[config.mk]
export PLATFORM = ihp-sg13g2
export DESIGN_NAME = mem_router
export DESIGN_NICKNAME = d
export VERILOG_FILES = /design/src/rtl/mem_router_pkg.sv /design/src/rtl/mem_region_decode.sv /design/src/rtl/mem_router.sv
export SDC_FILE = /design/constraint.sdc
export NUM_CORES = 1
export LEC_CHECK = 0
export ABC_AREA = 1
export BUFFER_PORTS_ARGS = -buffer_cell sg13g2_buf_2
export CAP_MARGIN = 20
export CORE_MARGIN = 22
export CORE_UTILIZATION = 45
export CTS_BUF_LIST = sg13g2_buf_4
export DETAILED_ROUTE_END_ITERATION = 10
export GPL_ROUTABILITY_DRIVEN = 0
export PLACE_DENSITY = 0.85
export SLEW_MARGIN = 10
export SYNTH_ARGS = -nofsm -noshare
export SYNTH_HDL_FRONTEND = slang
export SYNTH_SLANG_ARGS = --single-unit
[constraint.sdc]
create_clock -name clk -period 1.3 [get_ports clk]
set_input_delay 0.065 -clock clk [delete_from_list [all_inputs] [get_ports clk]]
set_output_delay 0.065 -clock clk [all_outputs]
set_load 0.01 [all_outputs]
[src/rtl/mem_router_pkg.sv]
`default_nettype none
// ============================================================================
// Module   : mem_router_pkg
// Purpose  : Shared types and constants for the CPU data-side memory router.
//            FSM state encoding, the region-count ceiling, the standard memory
//            map (boot/Wishbone, RAM0, RAM1) and width helper functions.
// Ports    : none (package)
// Revision : 1.0 - initial release
// ============================================================================
package mem_router_pkg;

  localparam int MAX_REGIONS = 8;

  typedef enum logic [1:0] {
    IDLE   = 2'd0,
    ACCESS = 2'd1,
    DONE   = 2'd2,
    ERR    = 2'd3
  } state_t;

  // Standard map: boot/Wishbone 0x0000-0x1FFF, RAM0 0x2000-0x27FF,
  // RAM1 0x2800-0x2FFF.
  localparam logic [31:0] c_BOOT_BASE = 32'h0000_0000;
  localparam logic [31:0] c_BOOT_SIZE = 32'h0000_2000;
  localparam logic [31:0] c_RAM0_BASE = 32'h0000_2000;
  localparam logic [31:0] c_RAM0_SIZE = 32'h0000_0800;
  localparam logic [31:0] c_RAM1_BASE = 32'h0000_2800;
  localparam logic [31:0] c_RAM1_SIZE = 32'h0000_0800;

  // Entry 0 sits in the least significant 32 bits.
  localparam logic [3*32-1:0] c_DEFAULT_BASE = {c_RAM0_BASE, c_RAM1_BASE, c_BOOT_BASE};
  localparam logic [3*32-1:0] c_DEFAULT_SIZE = {c_RAM0_SIZE, c_RAM1_SIZE, c_BOOT_SIZE};

  // Width of a region index; a single region still needs one bit.
  function automatic int sel_width(input int n);
    return (n > 1) ? $clog2(n) : 1;
  endfunction

  // Timeout counter width: large enough for TIMEOUT, never below 8 bits.
  function automatic int cnt_width(input int t);
    return ($clog2(t + 1) > 8) ? $clog2(t + 1) : 8;
  endfunction

endpackage
`default_nettype wire

[src/rtl/mem_region_decode.sv]
`default_nettype none
// ============================================================================
// Module   : mem_region_decode
// Purpose  : Combinational address decoder. One 33-bit window comparator per
//            region followed by a priority encoder (lowest index wins) and the
//            word offset of the address inside the winning window.
// Ports    : i_addr   - CPU byte address
//            o_hit    - address falls in at least one window
//            o_sel    - index of the winning window (0 when no hit)
//            o_offset - (i_addr - base[o_sel])[31:2] (0 when no hit)
// Revision : 1.0 - initial release
// ============================================================================
module mem_region_decode
  import mem_router_pkg::*;
#(
  parameter int                         NUM_REGIONS = 3,
  parameter int                         SW          = sel_width(NUM_REGIONS),
  parameter logic [NUM_REGIONS*32-1:0]  REGION_BASE = c_DEFAULT_BASE,
  parameter logic [NUM_REGIONS*32-1:0]  REGION_SIZE = c_DEFAULT_SIZE
) (
  input  logic [31:0]   i_addr,
  output logic          o_hit,
  output logic [SW-1:0] o_sel,
  output logic [29:0]   o_offset
);

  logic [NUM_REGIONS-1:0] w_hit_vec;
  logic [31:0]            w_base;
  logic                   w_borrow;

  // Bounds are extended to 33 bits so a window ending exactly at 2^32
  // does not wrap its upper limit to zero.
  generate
    for (genvar gi = 0; gi < NUM_REGIONS; gi++) begin : g_cmp
      logic [32:0] w_lo;
      logic [32:0] w_hi;
      assign w_lo          = {1'b0, REGION_BASE[32*gi +: 32]};
      assign w_hi          = w_lo + {1'b0, REGION_SIZE[32*gi +: 32]};
      assign w_hit_vec[gi] = ({1'b0, i_addr} >= w_lo) && ({1'b0, i_addr} < w_hi);
    end
  endgenerate

  // Scan from the top index down so the lowest matching index is the last
  // assignment and therefore wins.
  always_comb begin
    o_hit  = 1'b0;
    o_sel  = '0;
    w_base = '0;
    for (int i = NUM_REGIONS - 1; i >= 0; i--) begin
      if (w_hit_vec[i]) begin
        o_hit  = 1'b1;
        o_sel  = SW'(i);
        w_base = REGION_BASE[32*i +: 32];
      end
    end
  end

  // Word offset computed on the upper 30 bits with the borrow out of the
  // byte lane, which equals (i_addr - w_base)[31:2] exactly.
  assign w_borrow = (i_addr[1:0] < w_base[1:0]);
  assign o_offset = o_hit ? (i_addr[31:2] - w_base[31:2] - {29'd0, w_borrow}) : 30'd0;

endmodule
`default_nettype wire

[src/rtl/mem_router.sv]
`default_nettype none
// ============================================================================
// Module   : mem_router
// Purpose  : CPU data-side memory router. Decodes each access against
//            NUM_REGIONS windows, drives a registered strobe to exactly one
//            target until it acks (or the access times out), stalls the CPU
//            meanwhile, registers read data and pulses err_o on unmapped or
//            timed-out accesses.
// Ports    : clk, rst        - clock, synchronous active-high reset
//            rd, wr          - CPU request (exactly one high = valid)
//            addr_i, data_i  - CPU byte address / write data
//            data_o          - registered read data
//            hold_cpu        - CPU stall (combinational)
//            err_o           - one-cycle bus-error pulse
//            t_rd, t_wr      - per-target strobes (one-hot or zero)
//            t_addr_o        - word offset inside the selected window
//            t_data_o        - write data to targets
//            t_data_i, t_ack - packed per-target read data / completion
// Revision : 1.0 - initial release
// ============================================================================
module mem_router
  import mem_router_pkg::*;
#(
  parameter int                         NUM_REGIONS = 3,
  parameter int                         DW          = 32,
  parameter logic [NUM_REGIONS*32-1:0]  REGION_BASE = c_DEFAULT_BASE,
  parameter logic [NUM_REGIONS*32-1:0]  REGION_SIZE = c_DEFAULT_SIZE,
  parameter int                         TIMEOUT     = 255
) (
  input  logic                      clk,
  input  logic                      rst,
  input  logic                      rd,
  input  logic                      wr,
  input  logic [31:0]               addr_i,
  input  logic [DW-1:0]             data_i,
  output logic [DW-1:0]             data_o,
  output logic                      hold_cpu,
  output logic                      err_o,
  output logic [NUM_REGIONS-1:0]    t_rd,
  output logic [NUM_REGIONS-1:0]    t_wr,
  output logic [29:0]               t_addr_o,
  output logic [DW-1:0]             t_data_o,
  input  logic [NUM_REGIONS*DW-1:0] t_data_i,
  input  logic [NUM_REGIONS-1:0]    t_ack
);

  localparam int               c_SW      = sel_width(NUM_REGIONS);
  localparam int               c_CW      = cnt_width(TIMEOUT);
  // Count value in the last permitted ACCESS cycle.
  localparam logic [c_CW-1:0]  c_TO_LAST = c_CW'(TIMEOUT - 1);

  state_t                 r_state;
  logic [c_SW-1:0]        r_sel;
  logic                   r_is_rd;
  logic [c_CW-1:0]        r_cnt;
  logic [NUM_REGIONS-1:0] r_t_rd;
  logic [NUM_REGIONS-1:0] r_t_wr;
  logic [DW-1:0]          r_data;
  logic                   r_err;

  logic                   w_valid;
  logic                   w_hit;
  logic [c_SW-1:0]        w_sel;
  logic [29:0]            w_offset;
  logic [NUM_REGIONS-1:0] w_onehot;
  logic                   w_ack_sel;
  logic [DW-1:0]          w_tdata [NUM_REGIONS];

  mem_region_decode #(
    .NUM_REGIONS (NUM_REGIONS),
    .SW          (c_SW),
    .REGION_BASE (REGION_BASE),
    .REGION_SIZE (REGION_SIZE)
  ) u_decode (
    .i_addr   (addr_i),
    .o_hit    (w_hit),
    .o_sel    (w_sel),
    .o_offset (w_offset)
  );

  generate
    for (genvar gr = 0; gr < NUM_REGIONS; gr++) begin : g_unpack
      assign w_tdata[gr] = t_data_i[DW*gr +: DW];
    end
  endgenerate

  // rd and wr together count as no request at all.
  assign w_valid   = rd ^ wr;
  assign w_onehot  = NUM_REGIONS'(1) << w_sel;
  // Only the latched target may complete the access.
  assign w_ack_sel = t_ack[r_sel];

  always_ff @(posedge clk) begin
    if (rst) begin
      r_state <= IDLE;
      r_sel   <= '0;
      r_is_rd <= 1'b0;
      r_cnt   <= '0;
      r_t_rd  <= '0;
      r_t_wr  <= '0;
      r_data  <= '0;
      r_err   <= 1'b0;
    end else begin
      r_err <= 1'b0;
      case (r_state)
        IDLE: begin
          if (w_valid) begin
            if (w_hit) begin
              r_state <= ACCESS;
              r_sel   <= w_sel;
              r_is_rd <= rd;
              r_cnt   <= '0;
              r_t_rd  <= rd ? w_onehot : '0;
              r_t_wr  <= wr ? w_onehot : '0;
            end else begin
              r_state <= ERR;
              r_err   <= 1'b1;
            end
          end
        end
        ACCESS: begin
          // An ack wins over a timeout falling in the same cycle.
          if (w_ack_sel) begin
            r_state <= DONE;
            r_t_rd  <= '0;
            r_t_wr  <= '0;
            if (r_is_rd) begin
              r_data <= w_tdata[r_sel];
            end
          end else if ((TIMEOUT != 0) && (r_cnt == c_TO_LAST)) begin
            r_state <= ERR;
            r_err   <= 1'b1;
            r_t_rd  <= '0;
            r_t_wr  <= '0;
            r_cnt   <= r_cnt + 1'b1;
          end else begin
            r_cnt   <= r_cnt + 1'b1;
          end
        end
        DONE:    r_state <= IDLE;
        ERR:     r_state <= IDLE;
        default: r_state <= IDLE;
      endcase
    end
  end

  // The stall drops in DONE/ERR so the CPU samples the result on that edge.
  assign hold_cpu = w_valid && (r_state != DONE) && (r_state != ERR);
  assign data_o   = r_data;
  assign err_o    = r_err;
  assign t_rd     = r_t_rd;
  assign t_wr     = r_t_wr;
  assign t_addr_o = w_offset;
  assign t_data_o = data_i;

endmodule
`default_nettype wire

# Word-level counts from Yosys, hierarchy flattened
# Index checks and enable logic that the tools add are counted.
[classes]
addsub = 3
n_lt_le_gt_ge = 9
eq_ne = 10
n_shift = 1
mux = 39
bitwise_logic = 2
reduce_logical = 13
[op_table]
columns = ["cell", "count"]
rows = [
  ["$lt 32x14->1 const B", 3],
  ["$bmux 32 s2", 1],
  ["$ge 32x14->1 const B", 2],
  ["$mux 32", 2],
  ["$mux 14", 3],
  ["$ge 32x1->1 const B", 1],
  ["$mux 30", 1],
  ["$sub 30x1->30", 1],
  ["$sub 30x12->30", 1],
  ["$mux 3", 8],
  ["$mux 8", 3],
  ["$pmux 8 s2", 1],
  ["$mux 2", 7],
  ["$pmux 3 s2", 2],
  ["$add 8x1->8 const B", 1],
  ["$eq 8x8->1 const B", 1],
  ["$mux 1", 8],
  ["$ne 2x2->1 const B", 4],
  ["$reduce_and 4->1", 2],
  ["$pmux 2 s3", 1],
  ["$reduce_and 3->1", 2],
  ["$logic_and 1x1->1", 5],
  ["$eq 2x2->1 const B", 2],
  ["$ge 3x3->1 const B", 1],
  ["14 further kinds", 14],
]
[word_totals]
ff_bits = 52
elab_cells = 85

# Depth between registers and ports, before layout
# Gate-level depths: netlist of run 1.
[logic_depth]
ltp_word = 10
mapped_depth = 10
depth_no_buf = 10

# Hierarchy
# From an unflattened synthesis of run 1, not the netlist that was laid out.
[unflattened]
cells_unflattened = 504
area_unflattened_um2 = 6454.4
[modules_own_cells]
columns = ["module", "n_inst", "cells_per_inst", "area_per_inst_um2", "seq_area_each_um2"]
rows = [
  ["mem_router", 1, 447, 5968.1, 2547.4],
  ["mem_region_decode", 1, 57, 486.3, 0.0],
]

# Least setup slack after synthesis of run 1
# Ideal clock, no wire load.
[synth_path]
path_type = "register to register"
from = "register r_cnt[0]"
to = "register r_cnt[6]"
setup_ns = 0.127
arrival_ns = 0.890
setup_slack_ns = 0.284
stages_incl_launch_ff = 11
period_less_slack_ns = 1.016
cell_sequence = "dfrbpq_1 > nand2_1 > nor2b_1 > nand2_1 > nor2b_2 > nand2_1 > nand2b_1 > nand2_1 > nor2b_1 > nand2_2 > a21oi_2"
[synth_via]
elab_chain_cells = 3
[synth_rtl]
columns = ["item", "line_no", "rtl"]
rows = [
  ["start: declaration", "mem_router.sv:55", "logic [c_CW-1:0] r_cnt;"],
  ["start signal: assignment", "mem_router.sv:135", "r_cnt <= r_cnt + 1'b1;"],
  ["start signal: assignment", "mem_router.sv:137", "r_cnt <= r_cnt + 1'b1;"],
  ["$add 8x1->8", "mem_router.sv:135, mem_router.sv:137", ""],
  ["$mux 8", "mem_router.sv:123", "if (w_ack_sel) begin"],
  ["$pmux 8 s2", "mem_router.sv:105", "case (r_state)"],
]
# Every way passes these cells. The select of a mux whose other input is x is not followed.
# A chain may end at the register's enable or synchronous reset.

# Final worst setup path of run 1
[layout_path]
from = "register r_sel[0]"
to = "register r_data[9], in the netlist data_o[9]"
[layout_via]
elab_chain_cells = 4
word_cells_on_any_way = 7
[layout_rtl]
columns = ["item", "line_no", "rtl"]
rows = [
  ["start: declaration", "mem_router.sv:53", "logic [c_SW-1:0] r_sel;"],
  ["start signal: assignment", "mem_router.sv:110", "r_sel <= w_sel;"],
  ["$not 2->3 (implied by the code)", "mem_router.sv:128", "r_data <= w_tdata[r_sel];"],
  ["$bmux 32 s2", "mem_router.sv:128", ""],
  ["$mux 32 (implied by the code) (2 in series)", "mem_router.sv:128", ""],
  ["end signal: assignment", "mem_router.sv:128", ""],
  ["end: declaration", "mem_router.sv:58", "logic [DW-1:0] r_data;"],
]
# Several ways; a longest one is shown, not always the timed one. The select of a mux whose other input is x is not followed.

==> summary.txt, run 1 <==
Critical path
  • Crit-path max FO: 8
  • Worst Setup Start Kind: flip-flop
  • Worst-path cell chain: or2_1, nand3_1, nand2_2, nand3_1, inv_4, buf_8, buf_1, o21ai_1, a21oi_1
  • Worst Path Buf+Inv: 3
  • Worst EP required: around 1.4 ns
  • Arrival time worst endpoint: 1.31 ns
  • Stages on the worst setup path: 9
  • Worst r2r path cells: 9
  • Worst path slowest cell: dfrbpq_2
  • Crit path largest cell delay: roughly 0.22 ns
  • CP top delay family: simple AND/OR/NAND/NOR gates
  • CP Class: flip-flop to flip-flop
  • Critical Path End Type: flip-flop
  • Most Frequent Cell on Critical Path: nand3_1

CTS
  • Clock Path Buffers: 2
  • CTS sink cnt: 52
  • H-tree levels: 3
  • Worst skew pair latency: 0.23 ns
  • CTS tree: done
  • Clock root cell: buf_4
  • CTS buffer count: 9
  • Worst-path clk slew: around 0.05 ns

Timing
  • Slew Viols, Final: 0
  • Max-fanout violation count: 0
  • Sum Neg Setup Slack: 0 ns
  • # setup viols final: 0
  • Post-route minimum period: 1.20 ns
  • Hold Vio Cnt, Final: 0
  • F_max: 832 MHz
  • Normalized max-slew margin: between 80% and 90%
  • Worst-margin pin slew: roughly 0.26 ns
  • Period utilization: 92.5%
  • Setup slack after layout: 0.0974 ns
  • Final Skew: 0.00477 ns

Power and ir drop
  • Power Density: between 300 and 400 nW/um^2
  • Max IR drop VDD: 4690 uV
  • Leakage: 355 nW

Floorplan
  • Top Ports: 269
  • # Taps: 0
  • Core Footprint: 13200 sq um
  • Die Y: approximately 160 microns
  • Initial Util: approximately 46%
  • Rows: 30
  • Die X: 160 microns
  • Die footprint: about 26000 sq um

Placement
  • Pre-CTS setup slack: 0.0704 ns
  • IO buf count: 183
  • Dpl cells: 638
  • DPL Wire Length: 14600 microns

Synth
  • Register area share after synthesis: 41.8%
  • Ys flop type: dfrbpq_1
  • Mean Syn Cell Area: 14.5 sq um
  • Flops & latches, synth: 52
  • Number of distinct library cells after synthesis: 29
  • Synthesized area: 6100 sq um
  • Synthesis Warnings: 1
  • Post-Syn Instances: 419

Route
  • Detail Route Antenna Nets: 0
  • DR vias: 3513
  • First-pass iteration count of the detailed router: 4
  • Via density: 5.36
  • DRC viols: 0
  • Drt first-iter violations: 172
  • WL final: 16900 microns
  • WL per Instance: 25.7 microns

Finish
  • Fin nets: 821
  • Fraction of layout cells with a size suffix above 1: between 30% and 40%
  • Ant. Diodes: 0
  • Fin cells: roughly 660
  • Commonest cells after routing, fill and taps aside: 185 x buf_2, 52 x tiehi, 51 x dfrbpq_1
  • P&R area growth vs syn: 34.9%
  • Post-layout util: 62.4%
  • Fillers: 715
  • Commonest non-fill, non-tap cell in the layout: buf_2

Global routing
  • Number of global-route vias before repair: approximately 3.5k
  • First-pass GRT wire length: 24800 microns
  • Tot GR Track Use: roughly 8.5%
  • Largest net degree at the start of global routing: 9
  • Global route overflow: 0
  • Initial antenna violation count: 0

Worst hold path
  • Hold crit path type: input port to flip-flop
  • Hold Path Stages: 3

Status
  • Status: completed

Flow run
  • Max cap viols: 0
-- synth_stat cells (all sizes together), types with 11 or more instances --
library cell / number / area share, %
inv: 18 / 1.7
a22oi: 33 / 5.9
nor2: 29 / 3.8
buf: 75 / 10
dfrbpq: 52 / 42
nand2: 38 / 5.1
mux2: 32 / 9.5
nor2b: 13 / 2.1
a21oi: 52 / 8.4
nor3: 11 / 1.6
nand3: 17 / 2.5
o21ai: 37 / 5.5
-- worst paths after layout --
kind / startpoint / to / slack, ns
worst max-delay path: r_sel[0] / data_o[9] / 0.1
worst min-delay path: t_data_i[81] / data_o[17] / 0.06
worst max register to register: r_sel[0] / data_o[9] / 0.1
worst min register to register: r_is_rd / r_is_rd / 0.30
-- what timing repair did --
item,4_1_cts,5_1_grt
resized for setup,0,3
hold buffers,0,0
setup buffers,0,5
setup endpoints to repair,0,25
-- metal layers --
layer	wire (microns)	part of all wire, %	global-route usage (%)
Metal4	223	1.3	0.142
Metal3	6830	40	12.4
Metal5	0	0	0
Metal2	9830	58	22.9
-- power by group --
part / switching [mW] / internal (mW)
Sequential: 0.0155 / 2.19
Clock: 0.339 / 0.265
Combinational: 0.204 / 0.195
Total: 0.559 / 2.65
-- worst register-to-register path, stage by stage, from the launching register on --
cell      delay (ns)
dfrbpq_2        0.22
or2_1           0.09
nand3_1         0.13
nand2_2         0.06
nand3_1         0.12
inv_4           0.09
buf_8           0.10
buf_1           0.09
o21ai_1         0.08
a21oi_1         0.09
-- state kept, by name, summed over array words and instances, names as in the netlist --
signal	flops
err_o	1
r_state	2
r_is_rd	1
r_sel	2
t_rd	3
t_wr	3
r_cnt	8
data_o	32
-- area by class of cell --
cell class,instances,area [sq um],area share (%)
Clock buffer,9,131,1.59
Clock inverter,4,21.8,0.265
Inverter,18,105,1.28
Multi-Input combinational cell,272,2810,34.2
Sequential cell,52,2550,31.0
Tie cell,71,515,6.27
Timing Repair Buffer,230,2090,25.4
-- per-stage QoR --
step	instance area, sq um	hold slack [ns]	power (mW)
after floorplan	6600	0.197	2.47
after global placement	8030	0.130	2.61
after detailed placement	8030	0.130	2.62
after CTS	8180	0.0426	3.22
after global routing	8220	0.0363	3.32
final	8220	0.0566	3.21
-- kinds of logic (layout without fill, tap and decap cells) --
family	after synthesis	after routing	share of synthesized area, %
buf+inv	93	261	11.9
xor+xnor	1	1	0.238
flops	52	52	41.8
other cells	2	71	0.238
compound gates	123	123	20.0
mux	32	32	9.53
simple gates	116	116	16.4
No activity file was read; power rests on OpenSTA's default activity.
==> inputs of run 2 (changes only) <==
Settings changed: CORE_UTILIZATION 45 to 40, PLACE_DENSITY 0.85 to 0.79.
Clock period 1.3 ns to 1.1 ns, I/O delays scaled along.
==> summary.txt, run 2 (same netlist as run 1, synthesis figures left out) <==
Status
  • Status: complete, but fails checks
  • Failing checks: negative setup slack

Critical path
  • Worst path slowest cell: dfrbpq_2
  • Worst Setup Start Kind: flip-flop
  • Worst Path Buf+Inv: 3
  • CP Class: flip-flop to flip-flop
  • Reg2Reg Setup Slack: -0.03 ns
  • Crit-path max FO: 8
  • Worst-path cell chain: or2_1, nand3_1, buf_1, nand3_1, buf_1, buf_4, nand2_2, nand2_2, a21oi_2
  • Arrival time worst endpoint: roughly 1.2 ns
  • CP top delay family: simple AND/OR/NAND/NOR gates
  • Worst EP required: 1.22 ns
  • Critical Path End Type: flip-flop
  • Crit path largest cell delay: 0.21 ns

Route
  • WL final: 17900 microns
  • Via density: 5.30
  • Detail Route Antenna Nets: 0
  • WL Metal3: 7300 microns
  • First-pass iteration count of the detailed router: 4
  • Drt first-iter violations: 179
  • Metal4 wire length: 438 microns
  • DRC viols: 0
  • Metal2 WL: 10100 microns
  • DR vias: 3631
  • WL per Instance: 26.1 microns

Finish
  • Post-layout util: 58.2%
  • Fin cells: 685
  • Ant. Diodes: 0
  • Commonest non-fill, non-tap cell in the layout: buf_2
  • P&R area growth vs syn: 42.4%
  • Largest register FFs: 32
  • Commonest cells after routing, fill and taps aside: 186 x buf_2, 54 x buf_1, 52 x tiehi
  • Fraction of layout cells with a size suffix above 1: 36.4%
  • Fin nets: 850

Timing
  • Period utilization: 102%
  • F_max: just under 900 MHz
  • RSZ-0062 raised after global routing: true
  • # setup viols final: 11
  • Normalized max-slew margin: about nine tenths
  • Post-route minimum period: 1.13 ns
  • Slew Viols, Final: 0
  • Worst-margin pin slew: around 0.25 ns
  • Hold Vio Cnt, Final: 0
  • Setup slack after layout: -0.0258 ns
  • Final Skew: 0.00364 ns
  • Max-fanout violation count: 0

Power and ir drop
  • Power Density: 444 nW/um^2
  • Max IR drop VDD: 11600 uV
  • Leakage: approximately 440 nW

CTS
  • Worst-path clk slew: 0.05 ns
  • Worst skew pair latency: 0.24 ns
  • H-tree levels: 3
  • Clock root cell: buf_4
  • CTS tree: done
  • Clock Path Buffers: 2
  • CTS sink cnt: 52
  • CTS buffer count: 9

Placement
  • Dpl cells: 658
  • IO buf count: 183
  • DPL Wire Length: 15100 microns

Floorplan
  • Die footprint: around 28000 sq um
  • Die Y: 167 microns
  • Die X: 167 microns
  • Rows: 32
  • Top Ports: 269
  • Core Footprint: 14900 sq um
  • # Taps: 0
  • Initial Util: 40.9%

Global routing
  • Initial antenna violation count: 0
  • Tot GR Track Use: around 8%
  • Number of global-route vias before repair: 3645
  • Largest net degree at the start of global routing: 9
  • First-pass GRT wire length: 25900 microns
  • Global route overflow: 0

Worst hold path
  • Hold crit path type: input port to flip-flop

Flow run
  • Max cap viols: 0
run 2: changes by cell type in the layout (fill, tap and decap cells not counted), sizes merged:
cell	change
dlygate4sd3	+1
buf	+28
run 2: worst paths after layout:
check,start,end,depth (start not counted)
max reg2reg,r_sel[0],r_cnt[3],9
min,rd,r_is_rd,3
min reg2reg,r_is_rd,r_is_rd,2
max,r_sel[0],r_cnt[3],9
run 2: cell type report:
cell class	count	area (sq um)
fillers	845	6240
multi-input cells	272	2850
flip-flops and latches	52	2550
repair buffers	259	2510
tie cells	71	515
clock buffers	9	131
inverters	18	107
clock inverters	4	21.8
run 2: routing by layer:
metal | up-vias | global-route usage [%] | share of wire [%]
Metal5 | - | 0 | 0
Metal2 | 1628 | 22.0 | 57
Metal1 | 1913 | - | -
Metal4 | 0 | 0.145 | 2.4
Metal3 | 90 | 11.9 | 41
run 2: per-stage QoR:
step	total power [mW]	setup TNS (ns)	hold WS, ns	area, sq um	setup WS [ns]
3_3_place_gp	3.10	0	0.110	8280	0.0301
2_1_floorplan	2.92	0	0.177	6600	0.0837
4_1_cts	3.85	0	0.0377	8460	0.000419
6_report	3.85	-0.197	0.0502	8680	-0.0258
5_1_grt	3.99	-4.17	0.0315	8680	-0.152
3_5_place_dp	3.12	-0.179	0.110	8280	-0.0280
run 2: tightest hold or removal path, delay by kind of cell:
kind                   cells  cell delay (ns)
AO/OA/AOI/OAI              2             0.12
buffers and inverters      1             0.08
run 2: report_power, final:
part	total (mW)	internal, mW	switching, mW
Sequential	2.60	2.59	0.0141
Combinational	0.514	0.250	0.263
Clock	0.737	0.313	0.424
run 2: timing repair:
| item | CTS | global route |
|---|---|---|
| resized for setup | 3 | 25 |
| hold buffers | 1 | 0 |
| setup buffers | 1 | 12 |
| hold endpoints to repair | 2 | 0 |
| endpoints found under the setup margin | 19 | 51 |
| pin swaps | 0 | 9 |
==> inputs of run 3 (changes only) <==
Settings changed: BUFFER_PORTS_ARGS -buffer_cell sg13g2_buf_2 to -buffer_cell sg13g2_buf_1, MAX_ROUTING_LAYER set to Metal4, RECOVER_POWER set to 50.
==> summary.txt, run 3 (same netlist as run 1, synthesis figures left out) <==
Status
  • Status: complete, but fails checks
  • Failing checks: negative setup slack

CTS
  • CTS buffer count: 9
  • Clock Path Buffers: 2
  • H-tree levels: 3
  • Worst-path clk slew: 0.05 ns
  • Worst skew pair latency: 0.24 ns
  • CTS sink cnt: 52
  • Hold buffers post-CTS: 0
  • Clock root cell: buf_4
  • CTS tree: done

Critical path
  • Worst EP required: 1.21 ns
  • Crit-path max FO: 8
  • Critical Path End Type: flip-flop
  • Reg2Reg Setup Slack: -0.03 ns
  • Worst flop-to-flop path startpoint: r_sel[0]
  • Arrival time worst endpoint: 1.24 ns
  • Setup crit start: r_sel[0]
  • Worst Setup Start Kind: flip-flop
  • CP Class: flip-flop to flip-flop

Floorplan
  • Core Footprint: 14900 sq um
  • Die X: 167 microns
  • Initial Util: 40.9%
  • # Taps: 0
  • Rows: 32
  • Top Ports: 269
  • Die Y: 167 microns
  • Die footprint: 28000 sq um

Timing
  • Setup slack after layout: -0.0322 ns
  • Sum Neg Setup Slack: -0.160 ns
  • Hold Vio Cnt, Final: 0
  • Final Skew: 0.00692 ns
  • Period utilization: 103%
  • Max-fanout violation count: 0
  • Slew Viols, Final: 0
  • Hold Slack: ~0.027 ns
  • Normalized max-slew margin: between 80% and 90%
  • Post-route minimum period: 1.13 ns
  • RSZ-0062 raised after global routing: true
  • # setup viols final: 15
  • Worst-margin pin slew: 0.277 ns
  • F_max: between 800 and 900 MHz

Power and ir drop
  • Leakage: 439 nW
  • Power Density: about 450 nW/um^2
  • Max IR drop VDD: 5700 uV

Route
  • DR vias: 3774
  • First-pass iteration count of the detailed router: 4
  • Drt first-iter violations: 223
  • DRC viols: 0
  • Detail Route Antenna Nets: 0
  • Via density: 5.47
  • WL final: ~18000 microns
  • WL per Instance: between 20 and 30 microns

Global routing
  • Global route overflow: 0
  • Initial antenna violation count: 0
  • Largest net degree at the start of global routing: 9
  • Tot GR Track Use: 11.8%
  • Number of global-route vias before repair: 3870
  • First-pass GRT wire length: 27200 microns

Finish
  • Ant. Diodes: 0
  • Fraction of layout cells with a size suffix above 1: 14.6%
  • P&R area growth vs syn: 41.5%
  • Commonest non-fill, non-tap cell in the layout: buf_1
  • Fin cells: between 600 and 700
  • Largest register FFs: 32
  • Commonest cells after routing, fill and taps aside: 233 x buf_1, 52 x tiehi, 46 x dfrbpq_1
  • Fin nets: 855
  • Design Area, Final: 8630 sq um

Placement
  • Placed Area: 7970 sq um
  • Dpl cells: 664
  • IO buf count: 183
  • Pre-CTS setup slack: -0.186 ns
  • DPL Wire Length: 15200 microns

Worst hold path
  • Hold crit path type: input port to flip-flop
  • Worst Hold Launch: rst

Flow run
  • Max cap viols: 0
==> run 3: critical path: stages, from the launching register on <==
cell and delay, ns:
dfrbpq_2 0.21, or2_1 0.08, nand3_1 0.09, nand2_1 0.06
nand3_1 0.13, inv_4 0.08, buf_16 0.10, buf_16 0.07
o21ai_1 0.07, a21oi_1 0.10
==> run 3: where the power goes <==
part,internal [mW],switching (mW)
clock network,0.313,0.435
logic,0.220,0.286
registers,2.59,0.0162
total,3.12,0.738
==> run 3: path summary, 6_finish.rpt <==
path | end | cells past startpoint
min | r_state[0] | 2
max | data_o[2] | 9
max reg2reg | data_o[2] | 9
min reg2reg | r_is_rd | 2
==> run 3: per-layer routing <==
metal	global-route usage, %	vias up	share of wire [%]	routed length [microns]
Metal5	-	-	0	0
Metal4	0.145	0	2.8	517
Metal3	12.2	109	41	7440
Metal2	22.8	1750	56	10200
Metal1	-	1915	-	-
==> run 3: cell type report <==
class	instances	area (sq um)
Clock buffer	9	131
Fill cell	844	6300
Tie cell	71	515
Timing Repair Buffer	264	2350
Sequential cell	52	2560
Inverter	18	107
Multi-Input combinational cell	272	2940
Clock inverter	4	21.8
==> run 3: stage by stage <==
step	util, %	power [mW]
final	57.8	3.86
after global routing	57.8	4.00
after CTS	55.5	3.82
after detailed placement	53.4	3.07
after global placement	53.3	3.06
after floorplan	-	2.92
==> run 3: repair_timing <==
item,4_1_cts,5_1_grt
setup buffers,9,8
pin swaps,2,23
gates cloned,0,0
resized for setup,13,57
endpoints found under the setup margin,22,55
